$ cat src/rtl/ram_seq_buf.sv
// ram_seq_buf: single-port word buffer with direct and auto-increment access plus a sequential clear.
module ram_seq_buf #(
  parameter int DATA_W = 8,
  parameter int DEPTH = 8,
  localparam int ADDR_W = $clog2(DEPTH)
) (
  input  logic              clk,
  input  logic              rst,
  input  logic              en,
  input  logic              cmd_valid,
  output logic              cmd_ready,
  input  logic [2:0]        cmd_op,
  input  logic [ADDR_W-1:0] cmd_addr,
  input  logic [DATA_W-1:0] cmd_wdata,
  output logic [DATA_W-1:0] rd_data,
  output logic              rd_valid,
  output logic [ADDR_W-1:0] ptr,
  output logic              busy
);
  localparam logic [2:0] OP_WRITE = 3'd0;
  localparam logic [2:0] OP_READ = 3'd1;
  localparam logic [2:0] OP_SETPTR = 3'd2;
  localparam logic [2:0] OP_WRITE_INC = 3'd3;
  localparam logic [2:0] OP_READ_INC = 3'd4;
  localparam logic [2:0] OP_CLEAR = 3'd5;
  typedef enum logic {IDLE, CLEAR} state_t;
  state_t state_q, state_d;
  logic [DATA_W-1:0] mem_q [DEPTH];
  logic [ADDR_W-1:0] ptr_q, ptr_d, clr_q, clr_d, wa, ra;
  logic [DATA_W-1:0] rd_data_q, rd_data_d, wd;
  logic rd_valid_q, rd_valid_d, acc, we, rd, inc;
  assign cmd_ready = en && state_q == IDLE;
  assign acc = cmd_valid && cmd_ready;
  assign busy = state_q == CLEAR;
  assign rd_valid = rd_valid_q && en;
  assign rd_data = rd_data_q;
  assign ptr = ptr_q;
  always_comb begin
    rd = acc && (cmd_op == OP_READ || cmd_op == OP_READ_INC);
    inc = acc && (cmd_op == OP_WRITE_INC || cmd_op == OP_READ_INC);
    we = en && (busy || acc && (cmd_op == OP_WRITE || cmd_op == OP_WRITE_INC));
    wa = busy ? clr_q : cmd_op == OP_WRITE ? cmd_addr : ptr_q;
    wd = busy ? '0 : cmd_wdata;
    ra = cmd_op == OP_READ ? cmd_addr : ptr_q;
    ptr_d = acc && cmd_op == OP_SETPTR ? cmd_addr : inc ? ptr_q + 1'b1 : ptr_q;
    // the clear counter wraps to 0 on its own after the last address
    clr_d = en && busy ? clr_q + 1'b1 : clr_q;
    state_d = acc && cmd_op == OP_CLEAR ? CLEAR :
              en && busy && clr_q == ADDR_W'(DEPTH - 1) ? IDLE : state_q;
    rd_valid_d = rd;
    rd_data_d = rd ? mem_q[ra] : rd_data_q;
  end
  always_ff @(posedge clk) begin
    if (rst) begin
      state_q <= IDLE;
      ptr_q <= '0;
      clr_q <= '0;
      rd_data_q <= '0;
      rd_valid_q <= 1'b0;
    end else begin
      state_q <= state_d;
      ptr_q <= ptr_d;
      clr_q <= clr_d;
      rd_data_q <= rd_data_d;
      rd_valid_q <= rd_valid_d;
    end
  end
  always_ff @(posedge clk) begin
    if (!rst && we) mem_q[wa] <= wd;
  end
endmodule
$ cat config.mk
export PLATFORM = ihp-sg13g2
export DESIGN_NAME = ram_seq_buf
export DESIGN_NICKNAME = d
export VERILOG_FILES = /design/src/rtl/ram_seq_buf.sv
export SDC_FILE = /design/constraint.sdc
export NUM_CORES = 1
export LEC_CHECK = 0
export ABC_CLOCK_PERIOD_IN_PS = 3000
export BUFFER_PORTS_ARGS = -buffer_cell sg13g2_buf_2
export CORE_MARGIN = 20
export CORE_UTILIZATION = 60
export CTS_BUF_LIST = sg13g2_buf_4 sg13g2_buf_8 sg13g2_buf_16
export CTS_CLUSTER_DIAMETER = 150
export DETAILED_ROUTE_END_ITERATION = 8
export PLACE_DENSITY = 0.8
export RECOVER_POWER = 100
export SYNTH_ARGS = -nofsm -noshare
export SYNTH_HDL_FRONTEND = slang
export SYNTH_SLANG_ARGS = --single-unit
$ cat constraint.sdc
create_clock -name clk -period 3 [get_ports clk]
set_clock_uncertainty 0.05 [all_clocks]
set_input_delay 0 -clock clk [delete_from_list [all_inputs] [get_ports clk]]
set_output_delay 0 -clock clk [all_outputs]
set_load 0.02 [all_outputs]
## Word level (Yosys, flattened, before mapping)

Memory sizes are Yosys's and may differ from the RTL's. A register that Yosys moved wholly into a read port is not among the register bits.
Cells that the tools add are included.
W data, S select, Z words.

| word-level totals | value |
|---|---|
| register bits after elaboration | 8 |
| bits in writable memories | 64 |
| bits of input ports | 18 |
| word-level logic and storage cells | 44 |
| memories | 1 |

| operators by class | value |
|---|---|
| add/subtract/negate cells | 2 |
| equal/unequal tests | 6 |
| multiplexer cells | 10 |
| bitwise operators | 1 |
| reduce and logical (&&, ||, !) cells | 20 |

Memories:

| memory | depth | bits a word | rd ports | clocked after memory_dff | write ports | line | source |
|---|---|---|---|---|---|---|---|
| mem_q | 8 | 8 | 1 | 1 | 1 | 28 | `logic [DATA_W-1:0] mem_q [DEPTH];` |

Operators by type and width:

| kind | number |
|---|---|
| $mux W3 | 5 |
| $logic_and A1 B1 Y1 | 12 |
| $eq A3 B3 Y1 const B | 3 |
| $mux W8 | 1 |
| $add A3 B1 Y3 const B | 2 |
| $eq A3 B2 Y1 const B | 2 |
| $logic_or A1 B1 Y1 | 4 |
| $mux W1 | 4 |
| $reduce_bool A2 Y1 | 2 |
| $eq A3 B1 Y1 const B | 1 |
| $logic_not A3 Y1 | 1 |
| $logic_not A1 Y1 | 1 |
| $not A1 Y1 | 1 |

## Logic depth before layout (Yosys ltp)

Gate-level depths: netlist of the first run.

| logic depth | value |
|---|---|
| word-level depth | 9 |
| gate-level depth with buffers | 9 |
| gate-level depth less buffers | 6 |

## Least setup slack after synthesis of the first run

No wires, ideal clock.

| timing | value |
|---|---|
| path kind | reg2reg |
| from | register state_q (netlist: busy) |
| to | register rd_data_q[5] (netlist: rd_data[5]), read port of mem_q |
| arrival time | 1.140 ns |
| path slack | 1.683 ns |
| stages on the path, launching flop included | 9 |
| buffers on the path | 2 |
| clock period less this slack | 1.317 ns |
| cells stage by stage | dfrbpq_1 buf_8 nor2b_1 nand2_1 nor3_1 nor2b_1 buf_2 o21ai_1 o21ai_1 |

| between the ends | value |
|---|---|
| cells in the longest elaborated chain, start to end | 4 |

Ends and longest elaborated chain:

| what | line | source |
|---|---|---|
| start, declared | 27 | `state_t state_q, state_d;` |
| start signal, assigned | 61 | `state_q <= state_d;` |
| $not A1 Y1 | 32 | `assign cmd_ready = en && state_q == IDLE;` |
| $logic_and A1 B1 Y1 | 32 |  |
| net cmd_ready | 11 | `output logic cmd_ready,` |
| $logic_and A1 B1 Y1 | 33 | `assign acc = cmd_valid && cmd_ready;` |
| $logic_and A1 B1 Y1 | 39 | `rd = acc && (cmd_op == OP_READ \|\| cmd_op == OP_READ_INC);` |
| end, declared | 30 | `logic [DATA_W-1:0] rd_data_q, rd_data_d, wd;` |

The timed path passes the listed nets, and every way through them passes these cells.
A chain may end at the register's enable or synchronous reset.

## Worst setup path in the final report of the first run

| timing | value |
|---|---|
| from | register state_q (netlist: busy) |
| to | register ptr_q[1] (netlist: ptr[1]) |

| between the ends | value |
|---|---|
| cells in the longest elaborated chain, start to end | 5 |

Ends and longest elaborated chain:

| what | line | source |
|---|---|---|
| $not A1 Y1 (*) | 32 |  |
| $logic_and A1 B1 Y1 (*) | 32 |  |
| $logic_and A1 B1 Y1 (*) | 33 |  |
| $logic_and A1 B1 Y1 (on tied branches) | 45, 40 |  |
| $mux W3 / $reduce_bool A2 Y1 (equally long branches) | n/a |  |
| end signal, assigned | 62 | `ptr_q <= ptr_d;` |
| end, declared | 29 | `logic [ADDR_W-1:0] ptr_q, ptr_d, clr_q, clr_d, wa, ra;` |

Mark *: on every way between the ends. The rest lies on a longest branch, timed or not.

==> flow_metrics.env, run 1 <==
export IMPL_clk_pin_slew_worst_paths_ns=0.04
export IMPL_end_kind="register"
export IMPL_power_total_mw=3.03
export IMPL_via_count=3062
export IMPL_final_cell_area_um2=9790
export IMPL_nets=497
export IMPL_postCtsSetupBuffers=0
export IMPL_dieArea_um2=24800
export IMPL_arrival_ns=2.21
export IMPL_nWellTaps=0
export IMPL_slew_violations=0
export IMPL_status="complete, but fails checks"
export IMPL_ir_drop_mv=3.36
export IMPL_busiest_layer="Metal2"
export IMPL_startpoint_type="register"
export IMPL_syn_inst=345
export IMPL_max_clock_freq_mhz=515
export IMPL_gp_congestion=0.468
export IMPL_crit_chain="buf_1, nor2b_1, nand2_1, a21oi_1, dlygate4sd3_1, a21oi_1, dlygate4sd3_1, nor3_1"
export IMPL_die_h_um=158
export IMPL_cts_inserted_buffers=17
export IMPL_grt_max_degree=17
export IMPL_synth_simple_area_share_pct=7.46
export IMPL_numPortBuffers=31
export IMPL_diodes=0
export IMPL_root_buffer="buf_4"
export IMPL_tritoncts="built"
export IMPL_grt_overflow_total=0
export IMPL_yosys_warnings=1
export IMPL_pin_count=32
export IMPL_cts_repair_resized=0
export IMPL_antenna_found_initial=0
export IMPL_firstDrtPassIters=4
export IMPL_syn_to_final_growth_pct=18.0
export IMPL_p_per_area_nw_per_um2=309
export IMPL_synth_mux_area_share_pct=33.0
export IMPL_drv_fanout=1
export IMPL_post_dp_hpwl_um=9950
export IMPL_seq_area_um2=3920
export IMPL_fillers=517
export IMPL_clock_sinks=80
export IMPL_fin_cells=477
export IMPL_violations="fanout limit"
export IMPL_synth_seq_cells=80
export IMPL_hp_class="input pin to register"
export IMPL_required_ns=3.27
export IMPL_r2r_start="busy$_SDFFE_PP0P_"
export IMPL_finalCriticalPeriod_ns=1.94
export IMPL_utilization_pct=73.7
export IMPL_final_cell_mix="80 x dfrbpq_1, 80 x tiehi, 75 x mux2_1"
export IMPL_dpl_instance_area_um2=8730
export IMPL_htreeDepth=4
export IMPL_clock_path_buffers=2
export IMPL_multi_input_area_um2=3730
export IMPL_drc=0
export IMPL_synth_cell_types=35
export IMPL_use_metal2_pct=21.6
export IMPL_grtUsagemetal3_pct=13.0
export IMPL_p_leak_nw=295
export IMPL_grt_usage_pct=8.47
export IMPL_first_global_vias=3196
export IMPL_final_antenna_net_count=0
export IMPL_synth_xor_area_share_pct=0.700
export IMPL_dp_cells=437
export IMPL_slew_headroom_pct=80.6
export IMPL_drive_gt1_share_pct=7.97
export IMPL_wl_um=14700
export IMPL_wl_per_cell_um=30.7
export IMPL_worstMarginPinSlew_ns=0.486
export IMPL_avgSynthCellArea_um2=24.1
export IMPL_path_max_fanout=7
export IMPL_worst_setup_path_type="register to register"
export IMPL_netlist_area_um2=8300
export IMPL_metal4_length_um=651
export IMPL_grt_pass1_wl_um=22800
export IMPL_finalSetupTns_ns=0
export IMPL_clk_latency_ns=0.45
export IMPL_cap_violations=0
export IMPL_slowest_stage="dlygate4sd3_1"
export IMPL_setup_viol=0
export IMPL_startpoint="busy$_SDFFE_PP0P_"
export IMPL_yosysSeqAreaShare_pct=47.2
export IMPL_wirelength_metal2_um=7620
export IMPL_initial_core_util_pct=62.5
export IMPL_synth_compound_area_share_pct=4.11
export IMPL_rows=30
export IMPL_die_width_um=158
export IMPL_synth_comb_area_leader="multiplexers"
export IMPL_metal4_usage_pct=0.243
export IMPL_max_stage_delay_ns=0.43
export IMPL_drt_iter0_drc=183
export IMPL_hold_viol=0
export IMPL_post_route_period_util_pct=64.8
export IMPL_via_per_inst=6.42
export IMPL_min_from="cmd_addr[1]"
export IMPL_core_area_um2=13300
export IMPL_dr_wl_metal3_um=6360
export IMPL_rsz0062_at_grt="false"
==> routing by layer <==
| layer | vias up | part of all wire, % |
|---|---|---|
| Metal1 | 1545 | - |
| Metal2 | 1408 | 52 |
| Metal3 | 105 | 43 |
| Metal4 | 4 | 4.4 |
| Metal5 | - | 0.20 |
==> worst paths after layout <==
check / endpoint / slack, ns / cells past startpoint
hold / removal: ptr[1]$_SDFFE_PP0P_ / 0.02 / 4
setup / recovery: ptr[1]$_SDFFE_PP0P_ / 1.06 / 8
hold reg to reg: rd_data[5]$_SDFFE_PP0P_ / 0.25 / 2
setup reg to reg: ptr[1]$_SDFFE_PP0P_ / 1.06 / 8
==> Yosys cell counts, drive strengths merged <==
| cell | count | area, um2 |
|---|---|---|
| nor2 | 16 | 116 |
| dfrbpq | 80 | 3920 |
| nor4 | 1 | 10.9 |
| nor2b | 16 | 149 |
| xor2 | 1 | 14.5 |
| a21oi | 11 | 105 |
| mux2 | 75 | 1360 |
| nor3 | 6 | 68.9 |
| a21o | 1 | 12.7 |
| nand2b | 6 | 65.3 |
| nand4 | 1 | 10.9 |
| a221oi | 3 | 43.5 |
| a22oi | 9 | 97.6 |
| nand3 | 2 | 18.1 |
| o21ai | 9 | 81.6 |
| and2 | 2 | 18.1 |
| mux4 | 36 | 1370 |
| tiehi | 1 | 7.26 |
| or2 | 5 | 45.4 |
| or3 | 3 | 39.9 |
| nand2 | 10 | 76.2 |
| xnor2 | 3 | 43.5 |
| buf | 34 | 543 |
| inv | 14 | 76.2 |
==> power by group <==
group,switching [mW],internal [mW]
clock,0.333,0.813
sequential,0.0405,1.55
combinational,0.108,0.176
==> critical path: cells and delay by family, from the launching register on <==
kind | cells | cell delay (ns)
DFF | 1 | 0.18
and+or+nand+nor | 3 | 0.36
AOI/OAI and AO/OA | 2 | 0.25
buffers and inverters | 3 | 0.98
==> stage by stage <==
step | worst slack (ns) | hold slack (ns)
3_5_place_dp | 1.21 | 0.118
4_1_cts | 1.10 | 0.00263
3_3_place_gp | 1.29 | 0.128
5_1_grt | 0.899 | 0.0166
6_report | 1.06 | 0.0168
2_1_floorplan | 1.68 | 0.0455
==> timing repair <==
action	CTS	global route
endpoints found under the setup margin	0	0
hold endpoints to repair	80	0
hold buffers	23	0
==> logic make-up after synthesis <==
| family | count (synthesis) |
|---|---|
| flip-flops | 80 |
| other | 1 |
| AO/OA/AOI/OAI | 33 |
| multiplexers | 111 |
| buffers and inverters | 48 |
| AND/OR/NAND/NOR | 68 |
| XOR/XNOR | 4 |
==> flip-flops by register name (all words and copies together), names as in the netlist <==
| name | cells |
|---|---|
| rd_valid_q | 1 |
| ptr | 3 |
| clr_q | 3 |
| mem_q | 64 |
| busy | 1 |
| rd_data | 8 |
==> cell type report <==
cell class,instances,area share [%]
flip-flops and latches,80,40.0
multi-input cells,216,38.1
repair buffers,70,7.63
clock buffers,17,7.56
tie cells,80,5.93
inverters,14,0.778
No activity file was read; power rests on OpenSTA's default activity.
==> run 2: changes to the inputs <==
--- a/config.mk
+++ b/config.mk
@@ -5,14 +5,14 @@
 export SDC_FILE = /design/constraint.sdc
 export NUM_CORES = 1
 export LEC_CHECK = 0
-export ABC_CLOCK_PERIOD_IN_PS = 3000
+export ABC_CLOCK_PERIOD_IN_PS = 1700
 export BUFFER_PORTS_ARGS = -buffer_cell sg13g2_buf_2
 export CORE_MARGIN = 20
-export CORE_UTILIZATION = 60
+export CORE_UTILIZATION = 55
 export CTS_BUF_LIST = sg13g2_buf_4 sg13g2_buf_8 sg13g2_buf_16
 export CTS_CLUSTER_DIAMETER = 150
 export DETAILED_ROUTE_END_ITERATION = 8
-export PLACE_DENSITY = 0.8
+export PLACE_DENSITY = 0.78
 export RECOVER_POWER = 100
 export SYNTH_ARGS = -nofsm -noshare
 export SYNTH_HDL_FRONTEND = slang
==> constraint.sdc (replaced) <==
create_clock -name clk -period 1.7 [get_ports clk]
set_clock_uncertainty 0.05 [all_clocks]
set_input_delay 0 -clock clk [delete_from_list [all_inputs] [get_ports clk]]
set_output_delay 0 -clock clk [all_outputs]
set_load 0.02 [all_outputs]
==> run 2 against run 1 <==
Compared with the run above: the flow still finishes with violations (fanout limit); clock-buffer cell count unchanged; first-iteration DRC count down 6.0%; design area up 0.80%; clock power up 77%; highest routed layer is now Metal4.
==> flow_metrics.env, run 2 (synthesized netlist as in run 1, its figures left out) <==
export IMPL_setup_slack_ns=0.0368
export IMPL_diodes=0
export IMPL_finalCriticalPeriod_ns=1.66
export IMPL_r2r_start="busy$_SDFFE_PP0P_"
export IMPL_switching_power_mw=0.865
export IMPL_rows=31
export IMPL_nWellTaps=0
export IMPL_max_stage_delay_ns=0.41
export IMPL_use_metal2_pct=20.9
export IMPL_setup_viol=0
export IMPL_startpoint_type="register"
export IMPL_dp_slack_ns=0.230
export IMPL_grt_pass1_wl_um=23000
export IMPL_drive_gt1_share_pct=10.8
export IMPL_die_h_um=163
export IMPL_min_from="cmd_op[2]"
export IMPL_drc=0
export IMPL_ir_drop_mv=7.89
export IMPL_end_kind="register"
export IMPL_slowest_stage="dlygate4sd3_1"
export IMPL_wl_um=14800
export IMPL_largest_register="mem_q"
export IMPL_wl_per_cell_um=30.8
export IMPL_hold_path_depth=6
export IMPL_worstMarginPinSlew_ns=0.394
export IMPL_combinationalPowerShare_pct=9.4
export IMPL_final_cell_area_um2=9870
export IMPL_drv_fanout=1
export IMPL_gp_congestion=0.472
export IMPL_post_route_period_util_pct=97.8
export IMPL_final_antenna_net_count=0
export IMPL_arrival_ns=1.95
export IMPL_nets=501
export IMPL_crit_family="simple AND/OR/NAND/NOR gates"
export IMPL_slew_headroom_pct=84.3
export IMPL_postCtsSetupBuffers=0
export IMPL_mostFrequentLayoutCell="tiehi"
export IMPL_initial_core_util_pct=57.9
export IMPL_core_area_um2=14300
export IMPL_clock_sinks=80
export IMPL_htreeDepth=4
export IMPL_post_dp_hpwl_um=10200
export IMPL_grt_overflow_total=0
export IMPL_crit_path_frequent_cell="o21ai_1"
export IMPL_metal4_usage_pct=0
export IMPL_drt_iter0_drc=172
export IMPL_r2r_cells=8
export IMPL_final_cell_mix="80 x tiehi, 79 x dfrbpq_1, 73 x mux2_1"
export IMPL_status="complete, but fails checks"
export IMPL_timing_rr_end="rd_data[5]$_SDFFE_PP0P_"
export IMPL_numPortBuffers=31
export IMPL_finalSetupTns_ns=0
export IMPL_p_clk_share_pct=38.0
export IMPL_firstDrtPassIters=4
export IMPL_cp_num_buf_inv=2
export IMPL_via_per_inst=6.33
export IMPL_pwr_share_seq_pct=52.6
export IMPL_grtUsagemetal3_pct=11.9
export IMPL_whs_endpoint="rd_data[5]$_SDFFE_PP0P_"
export IMPL_r2r_slack_ns=0.04
export IMPL_cap_violations=0
export IMPL_max_clock_freq_mhz=601
export IMPL_via_count=3045
export IMPL_syn_to_final_growth_pct=18.9
export IMPL_clk_pin_slew_worst_paths_ns=0.04
export IMPL_die_width_um=163
export IMPL_clk_latency_ns=0.46
export IMPL_pin_count=32
export IMPL_power_total_mw=5.36
export IMPL_p_leak_nw=357
export IMPL_hold_viol=0
export IMPL_path_max_fanout=8
export IMPL_tritoncts="built"
export IMPL_clock_path_buffers=2
export IMPL_dpl_instance_area_um2=8770
export IMPL_p_int_mw=4.49
export IMPL_grt_max_degree=17
export IMPL_worst_setup_path_type="register to register"
export IMPL_hp_class="input pin to register"
export IMPL_violations="fanout limit"
export IMPL_crit_chain="buf_2, nor2b_1, nand2_2, nor3_1, nor2b_2, dlygate4sd3_1, o21ai_1, o21ai_1"
export IMPL_netSwitchingFraction_pct=16.1
export IMPL_slew_violations=0
export IMPL_p_per_area_nw_per_um2=543
export IMPL_required_ns=1.98
export IMPL_grt_usage_pct=7.92
export IMPL_cts_inserted_buffers=17
export IMPL_first_global_vias=3203
export IMPL_root_buffer="buf_4"
export IMPL_busiest_layer="Metal2"
export IMPL_largest_reg_flops=64
export IMPL_antenna_found_initial=0
export IMPL_dieArea_um2=26500
-- run 2: worst min-delay path, delay by kind of cell --
kind	cells	cell delay, ns
compound gates	3	0.17
mux	1	0.15
simple gates	1	0.10
buf+inv	1	0.11
-- run 2: power by group through the flow --
stage | sequential [mW] | clock (mW) | combinational (mW)
final | 2.82 | 2.04 | 0.502
after global placement | 2.84 | 0 | 0.454
after floorplan | 2.82 | 0 | 0.403
after detailed placement | 2.84 | 0 | 0.461
after CTS | 2.82 | 2.06 | 0.496
after global routing | 2.83 | 2.13 | 0.537
-- run 2: cell type report --
cell class	count	area, um2
Clock buffer	17	740
Fill cell	595	4470
Inverter	14	76.2
Multi-Input combinational cell	216	3760
Sequential cell	80	3920
Tie cell	80	581
Timing Repair Buffer	74	791
-- run 2: routing by layer --
metal,wire length [um],vias up
Metal5,0,-
Metal4,297,0
Metal3,6350,54
Metal2,8160,1437
Metal1,-,1554
-- run 2: stage by stage --
stage               util (%)  hold WS (ns)  instances
floorplan                  -        0.0455        424
global placement        61.1         0.152        441
detailed placement      61.1         0.151        441
CTS                     68.9      0.000407        481
global route            68.8        0.0907        481
finish                  68.8        0.0566        481
-- run 2: worst max path at each step --
stage / from / endpoint / slack, ns / depth (start not counted)
detailed placement: cmd_op[2] / mem_q[7][5]$_DFFE_PP_ / 0.23 / 7
global route: busy$_SDFFE_PP0P_ / rd_data[5]$_SDFFE_PP0P_ / -0.06 / 8
CTS: busy$_SDFFE_PP0P_ / rd_data[5]$_SDFFE_PP0P_ / 0.06 / 8
global placement: cmd_op[1] / mem_q[7][3]$_DFFE_PP_ / 0.25 / 7
finish: busy$_SDFFE_PP0P_ / rd_data[5]$_SDFFE_PP0P_ / 0.04 / 8
floorplan: busy$_SDFFE_PP0P_ / rd_data[5]$_SDFFE_PP0P_ / 0.38 / 8
-- run 2: what timing repair did --
item                       CTS  global route
hold endpoints to repair    80             0
hold buffers                23             0
setup endpoints to repair    0             2
resized for setup            0             4
